`config.mk`:
```
export PLATFORM = asap7
export DESIGN_NAME = pc_gen
export DESIGN_NICKNAME = d
export VERILOG_FILES = /design/src/rtl/pc_gen.sv
export SDC_FILE = /design/constraint.sdc
export NUM_CORES = 1
export LEC_CHECK = 0
export CAP_MARGIN = 10
export CORE_MARGIN = 1
export CORE_UTILIZATION = 35
export CORNER = BC
export CTS_CLUSTER_SIZE = 14
export DETAILED_ROUTE_END_ITERATION = 12
export DONT_BUFFER_PORTS = 1
export GPL_TIMING_DRIVEN = 1
export MAX_ROUTING_LAYER = M5
export SETUP_SLACK_MARGIN = 30.0
export SLEW_MARGIN = 5
export SYNTH_ARGS = -nofsm -noshare
export SYNTH_HDL_FRONTEND = slang
export SYNTH_SLANG_ARGS = --single-unit
export TNS_END_PERCENT = 1
```
`constraint.sdc`:
```
# times in ps, capacitances in fF
create_clock -name clk -period 420 [get_ports clk]
set_clock_uncertainty 5 [all_clocks]
set_input_delay 21 -clock clk [delete_from_list [all_inputs] [get_ports clk]]
set_output_delay 21 -clock clk [all_outputs]
set_load 0.5 [all_outputs]
```
`src/rtl/pc_gen.sv`:
```
// pc_gen: fetch PC generator with trap/redirect/branch/call/return and a circular return-address stack
module pc_gen #(
   parameter int              XLEN      = 32,
   parameter logic [XLEN-1:0] RESET_VEC = 32'h0000_0000,
   parameter logic [XLEN-1:0] TRAP_VEC  = 32'h0000_0100,
   parameter int              STEP      = 4,
   parameter int              RAS_DEPTH = 4
) (
   input  logic            clk,
   input  logic            reset,
   input  logic            stall,
   input  logic            trap,
   input  logic            redirect_en,
   input  logic [XLEN-1:0] redirect_pc,
   input  logic            branch_en,
   input  logic            call_en,
   input  logic [XLEN-1:0] branch_off,
   input  logic            ret_en,
   output logic [XLEN-1:0] pc_out,
   output logic            pc_valid,
   output logic            ras_empty,
   output logic            ras_full
);
   localparam int PW = $clog2(RAS_DEPTH);
   localparam int CW = PW + 1;
   logic [XLEN-1:0] ras [RAS_DEPTH];
   logic [PW-1:0]   ptr, top_idx;
   logic [CW-1:0]   cnt;
   logic [XLEN-1:0] seq_pc, rel_pc, nxt_pc;
   logic            active, push, pop;
   assign ras_empty = cnt == '0;
   assign ras_full  = cnt == CW'(RAS_DEPTH);
   // ptr is the next free slot; when full it points at the oldest entry, so a push overwrites it
   always_comb begin
      seq_pc  = pc_out + XLEN'(STEP);
      rel_pc  = pc_out + branch_off;
      top_idx = ptr - PW'(1);
      active  = !trap && !redirect_en && !stall;
      pop     = active && ret_en && !ras_empty;
      push    = active && !ret_en && call_en;
      nxt_pc  = trap ? TRAP_VEC :
                redirect_en ? redirect_pc :
                stall ? pc_out :
                ret_en ? (ras_empty ? seq_pc : ras[top_idx]) :
                (call_en || branch_en) ? rel_pc : seq_pc;
   end
   always_ff @(posedge clk or posedge reset) begin
      if (reset) begin
         pc_out   <= RESET_VEC;
         pc_valid <= 1'b0;
         ptr      <= '0;
         cnt      <= '0;
      end else begin
         pc_out   <= nxt_pc;
         pc_valid <= 1'b1;
         if (push) begin
            ptr <= ptr + PW'(1);
            cnt <= ras_full ? cnt : cnt + CW'(1);
         end else if (pop) begin
            ptr <= top_idx;
            cnt <= cnt - CW'(1);
         end
      end
   end
   always_ff @(posedge clk)
      if (push) ras[ptr] <= seq_pc;
endmodule

```
==> results of run 1 <==
cell type report:
type | instances | area [sq um] | area share
well taps | 156 | 4.55 | 0.0258
clock inverters | 3 | 0.190 | 0.00108
flip-flops and latches | 166 | 51.7 | 0.293
multi-input cells | 899 | 94.8 | 0.538
tie cells | 39 | 1.71 | 0.00968
clock buffers | 29 | 6.09 | 0.0346
repair buffers | 162 | 12.3 | 0.0700
inverters | 111 | 4.86 | 0.0275
logic make-up (layout without fill, tap and decap cells):
family	after synthesis	after routing	share of synthesized area
AO/OA/AOI/OAI	410	410	0.286
XOR/XNOR	81	81	0.0830
adder cells (fa/ha/maj)	18	18	0.0155
buffers and inverters	183	305	0.0650
flip-flops	166	166	0.330
other	1	39	0.000279
AND/OR/NAND/NOR	390	390	0.220
state kept, by name, summed over array words and instances (netlist names):
| name | count |
|---|---|
| pc_valid | 1 |
| ptr | 2 |
| pc_out | 32 |
| cnt | 3 |
| ras | 128 |
worst paths after layout:
path                       slack [ps]         end  depth (start not counted)            start
min                                 4  pc_out[17]                          5  redirect_pc[17]
min reg2reg                        40   ras[0][1]                          2        ras[0][1]
max in group asynchronous         363  pc_out[21]                          5            reset
max                                38  pc_out[31]                         10        pc_out[4]
min in group asynchronous           9  pc_out[18]                          5            reset
max reg2reg                        38  pc_out[31]                         10        pc_out[4]
cell usage after synthesis, types with 2 or more instances:
master	number
BUFx3	3
AOI211x1	2
INVx1	111
OR3x1	48
AO32x1	17
AND3x1	33
XOR2x2	14
NAND2x1	84
DFFASRHQNx1	38
NOR2x1	70
NOR3x1	2
AO221x1	16
OR2x2	26
OA211x2	98
OR4x1	7
AO222x2	8
AO22x1	7
OA222x2	5
AND2x2	112
AOI21x1	4
DFFHQNx1	128
MAJx2	17
AND4x1	4
OA31x2	9
OR5x1	4
AO211x2	2
XNOR2x2	65
OA22x2	3
OA21x2	53
XNOR2x1	2
AO21x1	170
OAI21x1	14
BUFx2	68
cells in the final DEF, fill, tap and decap left out, types with 3 or more instances in the layout:
| cell type | synthesis | layout |
|---|---|---|
| AO21x1 | 170 | 170 |
| BUFx2 | 68 | 141 |
| DFFHQNx1 | 128 | 128 |
| INVx1 | 111 | 112 |
| AND2x2 | 112 | 112 |
| OA211x2 | 98 | 98 |
| NAND2x1 | 84 | 84 |
| NOR2x1 | 70 | 70 |
| XNOR2x2 | 65 | 65 |
| OA21x2 | 53 | 53 |
| OR3x1 | 48 | 48 |
| TIEHIx1 | 1 | 39 |
| DFFASRHQNx1 | 38 | 38 |
| AND3x1 | 33 | 33 |
| OR2x2 | 26 | 26 |
| BUFx3 | 3 | 21 |
| AO32x1 | 17 | 17 |
| MAJx2 | 17 | 17 |
| AO221x1 | 16 | 16 |
| BUFx10 | 0 | 16 |
| OAI21x1 | 14 | 14 |
| XOR2x2 | 14 | 14 |
| OA31x2 | 9 | 9 |
| AO222x2 | 8 | 8 |
| AO22x1 | 7 | 7 |
| OR4x1 | 7 | 7 |
| BUFx12 | 0 | 7 |
| OA222x2 | 5 | 5 |
| AND4x1 | 4 | 4 |
| OR5x1 | 4 | 4 |
| AOI21x1 | 4 | 4 |
| OA22x2 | 3 | 3 |
| BUFx6f | 0 | 3 |
power by group:
| part | internal, mW | leakage [nW] | switching, mW |
|---|---|---|---|
| Clock | 0.411 | 5.96 | 0.234 |
| Sequential | 0.910 | 23.6 | 0.147 |
| Combinational | 0.773 | 86.7 | 0.595 |
critical path, cell delays in order, from the launching register on:
cell and delay (ps):
DFFASRHQNx1 50, OR5x1 45, OR5x1 39, OR5x1 39, OR5x1 43, OR4x1 37
OR4x1 32, OR2x2 20, XNOR2x1 16, OA211x2 24, AO21x1 13
timing repair:
| action | 4_1_cts | 5_1_grt |
|---|---|---|
| setup buffers | 1 | 6 |
| hold buffers | 138 | 0 |
| pin swaps | 1 | 3 |
| endpoints found under the setup margin | 1 | 2 |
| endpoints found under the hold margin | 68 | 0 |
routing by layer:
layer	up-vias	GRT usage	routed length, um	share of wire
M5	0	0.0164	74	0.018
M6	0	-	0	0
M1	4596	-	-	-
M3	735	0.185	1990	0.48
M4	76	0.0243	399	0.096
M2	6790	0.222	1680	0.41
M7	-	-	0	0
through the flow:
| stage | cell area (sq um) | setup WS, ps | hold slack, ps |
|---|---|---|---|
| finish | 176 | 37.6 | 3.55 |
| global placement | 159 | 39.0 | 20.9 |
| floorplan | 158 | 29.3 | 19.6 |
| global route | 176 | 31.7 | 0.781 |
| detailed placement | 159 | 36.3 | 20.8 |
| CTS | 176 | 30.9 | 0.664 |
==> results.yml, run 1 <==
pwr:
  power_density_nw_per_um2: 17400
  p_total_mw: 3.07
  p_leak_nw: 116
  peakVddDrop_v: 0.00556
layout:
  stdcell_count: 1565
  diodes: 0
  nFillCells: 2147
  syn2layout_area_growth_pct: 12.4
  fin_nets: 1469
  finish.utilization: 0.396
  drive_above_1_share: 0.429
sta:
  setup_viol: 0
  tightest_slew_ps: 210
  finalHoldViolations: 0
  max_freq_mhz: 2620
  drv_slew: 0
  post-route-min-period_ps: 382
  post-route-period-util: 0.910
  slew_headroom: 0.343
  finalSetupTns_ps: 0
  rsz0062_at_grt: "no"
detailed_routing:
  first_pass_iters: 4
  wl_mm: 4.14
  vias_per_cell: 7.79
  drt_iter0_markers: 250
  drc: 0
  vias: 12200
  wl_per_cell_um: 2.64
  ant_nets: 0
placed_design:
  dp_hpwl_mm: 2.79
  io_buffers: 0
  gp_congestion: 0.593
  dp_cells: 1388
yosys:
  avgSynthCellArea_sq_um: 0.126
  ys_ff_latch: 166
  syn-cell-area_sq_um: 157
  synth_top_area_share: 0.238
  yosysSeqAreaShare: 0.330
  synth_top_area_cell: "DFFHQNx1"
  synthFlopType: "DFFHQNx1"
  yosys_warnings: 1
  syn_inst: 1249
  yosysUniqueCellTypes: 38
  async_flop_share: 0.229
  synthTopCellsByArea: "DFFHQNx1 (24%), AO21x1 (9.5%), DFFASRHQNx1 (9.2%)"
global_route:
  grt_pass1_wl_mm: 6.16
  grt_util_all_layers: 0.120
  gr-total-overflow: 0
  first_global_vias: 11000
  grt_max_degree: 82
setup_path:
  worst-endpoint-required_ps: 463
  crit_path_end_kind: "flip-flop"
  path_class: "reg2reg"
  worstSetupStartpointType: "flip-flop"
  crit_arrival_ps: 426
  cp_max_fo: 5
floorplan:
  fp-row-count: 78
  start_util: 0.353
  fp.dieW_um: 23.2
  dieHeight_um: 23.2
  io_pins: 107
  dieArea_sq_um: 537
  core-area_sq_um: 445
cts:
  clk_transition_reported_paths_ps: 14
  tritoncts: "done"
  insertion_delay_ps: 65
  cts_buffers: 17
  clk_path_buf_depth: 2
  cts_resized: 0
  clk_root_buffer_cell: "BUFx4"
  cts_max_level: 4
  cts_sinks: 166
min_path:
  hold_class: "in2reg"
run:
  maxCapViolations: 0
run_status:
  status: "finished, final reports clean"
Note: power is estimated with default switching activity, not from simulation.
==> inputs of run 2 (changes only) <==
- HOLD_SLACK_MARGIN: not set -> 8.0
==> run 2 against run 1 <==
  * Wire length increased by 1.6%
  * Via count up 2.5%
  * Critical path depth stayed put
  * Largest cell class unchanged
  * Final area is 1.8% higher
  * Hold slack improved by 8.5 ps
  * Global-route usage rose by 0.19 points
  * Sequential share of layout area decreased by 0.52 points
==> results.yml, run 2 (synthesized netlist as in run 1, its figures left out) <==
run_status:
  status: "finished, final reports clean"
layout:
  fin_nets: 1512
  largest_reg_flops: 128
  finish.utilization: 0.404
  final_cell_mix: "BUFx2 (182), AO21x1 (170), DFFHQNx1 (128), INVx1 (112), AND2x2 (112)"
  design_area_sq_um: 179
  diodes: 0
  nFillCells: 2135
  stdcell_count: 1608
  largestRegisters: "ras (128), pc_out (32), cnt (3)"
  final_common_cell: "BUFx2"
  drive_above_1_share: 0.446
  syn2layout_area_growth_pct: 14.5
  regMostFlops: "ras"
pwr:
  p_leak_nw: 118
  p_total_mw: 3.09
  power_density_nw_per_um2: 17200
  peakVddDrop_v: 0.00558
placed_design:
  dp_hpwl_mm: 2.79
  gp_congestion: 0.593
  dp_cells: 1388
  placed_area_sq_um: 159
  io_buffers: 0
detailed_routing:
  drc: 0
  wl_per_cell_um: 2.62
  ant_nets: 0
  vias: 12500
  first_pass_iters: 4
  wl_mm: 4.21
  vias_per_cell: 7.77
  drt_iter0_markers: 278
setup_path:
  worstSetupStartpointType: "flip-flop"
  cp_max_fo: 5
  r2r_setup_slack_ps: 36
  worst-endpoint-required_ps: 463
  crit_arrival_ps: 428
  path_class: "reg2reg"
  crit_path_end_kind: "flip-flop"
cts:
  clk_root_buffer_cell: "BUFx4"
  cts_sinks: 166
  insertion_delay_ps: 65
  cts_buffers: 17
  clk_transition_reported_paths_ps: 14
  tritoncts: "done"
  cts_max_level: 4
  clk_path_buf_depth: 2
run:
  maxCapViolations: 0
floorplan:
  fp.dieW_um: 23.2
  io_pins: 107
  dieArea_sq_um: 537
  start_util: 0.353
  dieHeight_um: 23.2
  fp-row-count: 78
  core-area_sq_um: 445
sta:
  post-route-period-util: 0.915
  tightest_slew_ps: 206
  finalHoldViolations: 0
  finalSetupTns_ps: 0
  rsz0062_at_grt: "no"
  drv_slew: 0
  max_freq_mhz: 2600
  slew_headroom: 0.356
  setup_viol: 0
  post-route-min-period_ps: 384
min_path:
  hold_class: "in2reg"
global_route:
  first_global_vias: 11200
  gr-total-overflow: 0
  grt_pass1_wl_mm: 6.25
  grt_max_degree: 82
  grt_util_all_layers: 0.122
## run 2: final timing paths
check,startpoint,to,cells after the start
setup / recovery,pc_out[4],pc_out[31],10
hold / removal,redirect_pc[21],pc_out[21],5
setup reg to reg,pc_out[4],pc_out[31],10
hold reg to reg,ras[0][1],ras[0][1],2
max in group asynchronous,reset,pc_out[14],8
min in group asynchronous,reset,pc_out[16],7
## run 2: worst max-delay path, cell delays in order (launching register included)
cell and delay [ps]:
DFFASRHQNx1 50, OR5x1 43, OR5x1 38, OR5x1 39, OR5x1 46, OR4x1 38, OR4x1 32, OR2x2 20
XNOR2x1 17, OA211x2 24, AO21x1 13
## run 2: area by class of cell
class	instances	area (sq um)	area share
sequential	166	51.7	0.288
tap	156	4.55	0.0253
inverter	111	4.86	0.0271
tie	39	1.71	0.00951
multi-input combinational	899	94.8	0.528
clock buffer	29	6.09	0.0340
clock inverter	3	0.190	0.00106
timing repair buffer	205	15.5	0.0864
## run 2: through the flow
stage	worst slack (ps)	hold slack, ps
after floorplan	29.3	19.6
after global placement	39.0	20.9
after detailed placement	36.3	20.8
after CTS	30.9	8.16
after global routing	29.9	9.15
final	35.9	12.0
## run 2: power breakdown
part	internal [mW]	switching [mW]
sequential	0.910	0.147
combinational	0.784	0.601
clock	0.411	0.234
total	2.11	0.982
## run 2: per-layer routing
metal	vias up	track usage	wire length, um	part of all wire
M1	4682	-	-	-
M2	6911	0.225	1680	0.40
M3	819	0.189	2020	0.48
M4	86	0.0241	431	0.10
M5	0	0.0165	76	0.018
M6	0	-	0	0
M7	-	-	0	0
## run 2: what timing repair did
action | CTS | global route
hold buffers | 179 | 0
gates resized for setup | 0 | 0
endpoints found under the hold margin | 72 | 0
endpoints found under the setup margin | 1 | 2
setup buffers | 1 | 8
pin swaps | 1 | 3
==> inputs of run 3 (changes only) <==
- CELL_PAD_IN_SITES_DETAIL_PLACEMENT: not set -> 0
- CELL_PAD_IN_SITES_GLOBAL_PLACEMENT: not set -> 1
- PLACE_DENSITY_LB_ADDON: not set -> 0.1
- RECOVER_POWER: not set -> 50
==> run 3 against run 2 <==
  * Combinational power hardly changed
  * Setup slack better by 2.5 ps
  * Via count is 2.1% lower
==> results.yml, run 3 (synthesized netlist as in run 1, its figures left out) <==
pwr:
  p_leak_nw: 117
  p_comb_frac: 0.451
  p_sw_frac: 0.329
  peakVddDrop_v: 0.00625
  intPower_mw: 2.08
  pwr-share-seq: 0.340
  p_sw_mw: 1.02
  power_density_nw_per_um2: 17300
  pwr-share-clk: 0.210
sta:
  max_freq_mhz: 2620
  drv_slew: 0
  slew_headroom: 0.306
  post-route-period-util: 0.909
  finalHoldViolations: 0
  tightest_slew_ps: 222
  post-route-min-period_ps: 382
  rsz0062_at_grt: "no"
  hold_slack_ps: 9.83
  setup_viol: 0
  setup_slack_ps: 38.4
  finalSetupTns_ps: 0
layout:
  regMostFlops: "ras"
  final_cell_mix: "BUFx2 (186), AO21x1 (170), DFFHQNx1 (128), AND2x2 (112), INVx1 (111)"
  syn2layout_area_growth_pct: 14.1
  nFillCells: 2332
  multi_input_area_sq_um: 94.9
  largestRegisters: "ras (128), pc_out (32), cnt (3)"
  fin_nets: 1504
  drive_above_1_share: 0.445
  final_common_cell: "BUFx2"
  seq_area_sq_um: 51.7
  largest_reg_flops: 128
  diodes: 0
cts:
  cts_sinks: 166
  clk_path_buf_depth: 2
  clk_root_buffer_cell: "BUFx4"
  insertion_delay_ps: 65
  cts_max_level: 4
  cts_buffers: 17
  clk_transition_reported_paths_ps: 16
  tritoncts: "done"
min_path:
  hold_class: "in2reg"
floorplan:
  dieArea_sq_um: 537
  dieHeight_um: 23.2
  start_util: 0.353
  fp.dieW_um: 23.2
  core-area_sq_um: 445
  io_pins: 107
  fp-row-count: 78
detailed_routing:
  first_pass_iters: 4
  vias: 12200
  wl_per_cell_um: 2.77
  wl_mm: 4.43
  ant_nets: 0
  vias_per_cell: 7.64
  drt_iter0_markers: 313
  drc: 0
global_route:
  grt_pass1_wl_mm: 6.45
  gr-total-overflow: 0
  grt_util_all_layers: 0.128
  grt_max_degree: 131
  first_global_vias: 11000
setup_path:
  cp_max_fo: 5
  crit_arrival_ps: 435
  worstSetupStartpointType: "flip-flop"
  path_class: "reg2reg"
  crit_path_end_kind: "flip-flop"
  worst-endpoint-required_ps: 473
placed_design:
  dp_hpwl_mm: 3.03
  preCtsSetupSlack_ps: 37.8
  gp_congestion: 0.584
  io_buffers: 0
run:
  maxCapViolations: 0
run_status:
  status: "finished, final reports clean"
-- run 3: changes by cell type in the layout (fill, tap and decap cells not counted), moves of 2 or more --
| cell | previous run | this run |
|---|---|---|
| BUFx12 | 7 | 3 |
| BUFx2 | 182 | 186 |
| BUFx3 | 23 | 9 |
| INVx5 | 0 | 3 |
| INVx6 | 0 | 2 |
-- run 3: per-stage QoR --
| stage | power (mW) | utilization | instances | instance area, sq um |
|---|---|---|---|---|
| 3_5_place_dp | 2.40 | 0.358 | 1385 | 159 |
| 6_report | 3.10 | 0.402 | 1600 | 179 |
| 2_1_floorplan | 2.26 | - | 1287 | 158 |
| 3_3_place_gp | 2.40 | 0.358 | 1385 | 159 |
| 5_1_grt | 3.20 | 0.402 | 1600 | 179 |
| 4_1_cts | 3.11 | 0.402 | 1595 | 179 |
-- run 3: worst paths after layout --
kind	from	to	slack, ps	cells past startpoint
min in group asynchronous	reset	pc_out[13]	18	7
worst max register to register	pc_out[6]	pc_out[29]	38	10
worst min-delay path	redirect_pc[4]	pc_out[4]	10	6
worst max-delay path	pc_out[6]	pc_out[29]	38	10
max in group asynchronous	reset	ptr[1]	332	8
worst min register to register	ras[1][2]	ras[1][2]	39	2
-- run 3: routing by layer --
layer  track usage  routed length (um)  up-vias  share of wire
M1               -                   -     4666              -
M6               -                   0        0              0
M7               -                   0        -              0
M2           0.233                1890     6922           0.43
M3           0.202                2170      570           0.49
M4          0.0255                 286       73          0.065
M5          0.0152                  85        0          0.019
-- run 3: what timing repair did --
action / 4_1_cts / 5_1_grt
endpoints found under the hold margin: 69 / 0
setup buffers: 0 / 5
hold buffers: 178 / 0
endpoints found under the setup margin: 0 / 2
gates resized for setup: 0 / 1
-- run 3: power groups by stage --
stage / Sequential, mW / Combinational (mW) / Clock, mW
floorplan: 1.06 / 1.20 / 0
global placement: 1.07 / 1.33 / 0
detailed placement: 1.07 / 1.33 / 0
CTS: 1.06 / 1.40 / 0.656
global route: 1.06 / 1.46 / 0.674
finish: 1.05 / 1.40 / 0.650
-- run 3: final cells by class --
type	count	share of cell area
clock buffer	24	0.0307
clock inverter	8	0.00563
inverter	111	0.0271
multi-input combinational	899	0.530
sequential	166	0.289
tap	156	0.0254
tie	39	0.00954
timing repair buffer	197	0.0819
-- run 3: critical path, stage by stage, from the launching register on --
cell	delay, ps
DFFASRHQNx1	48
OR5x1	45
OR5x1	39
OR5x1	39
OR5x1	44
OR4x2	40
OR3x1	28
XNOR2x1	23
OA211x2	25
OA21x2	13
AO221x1	22
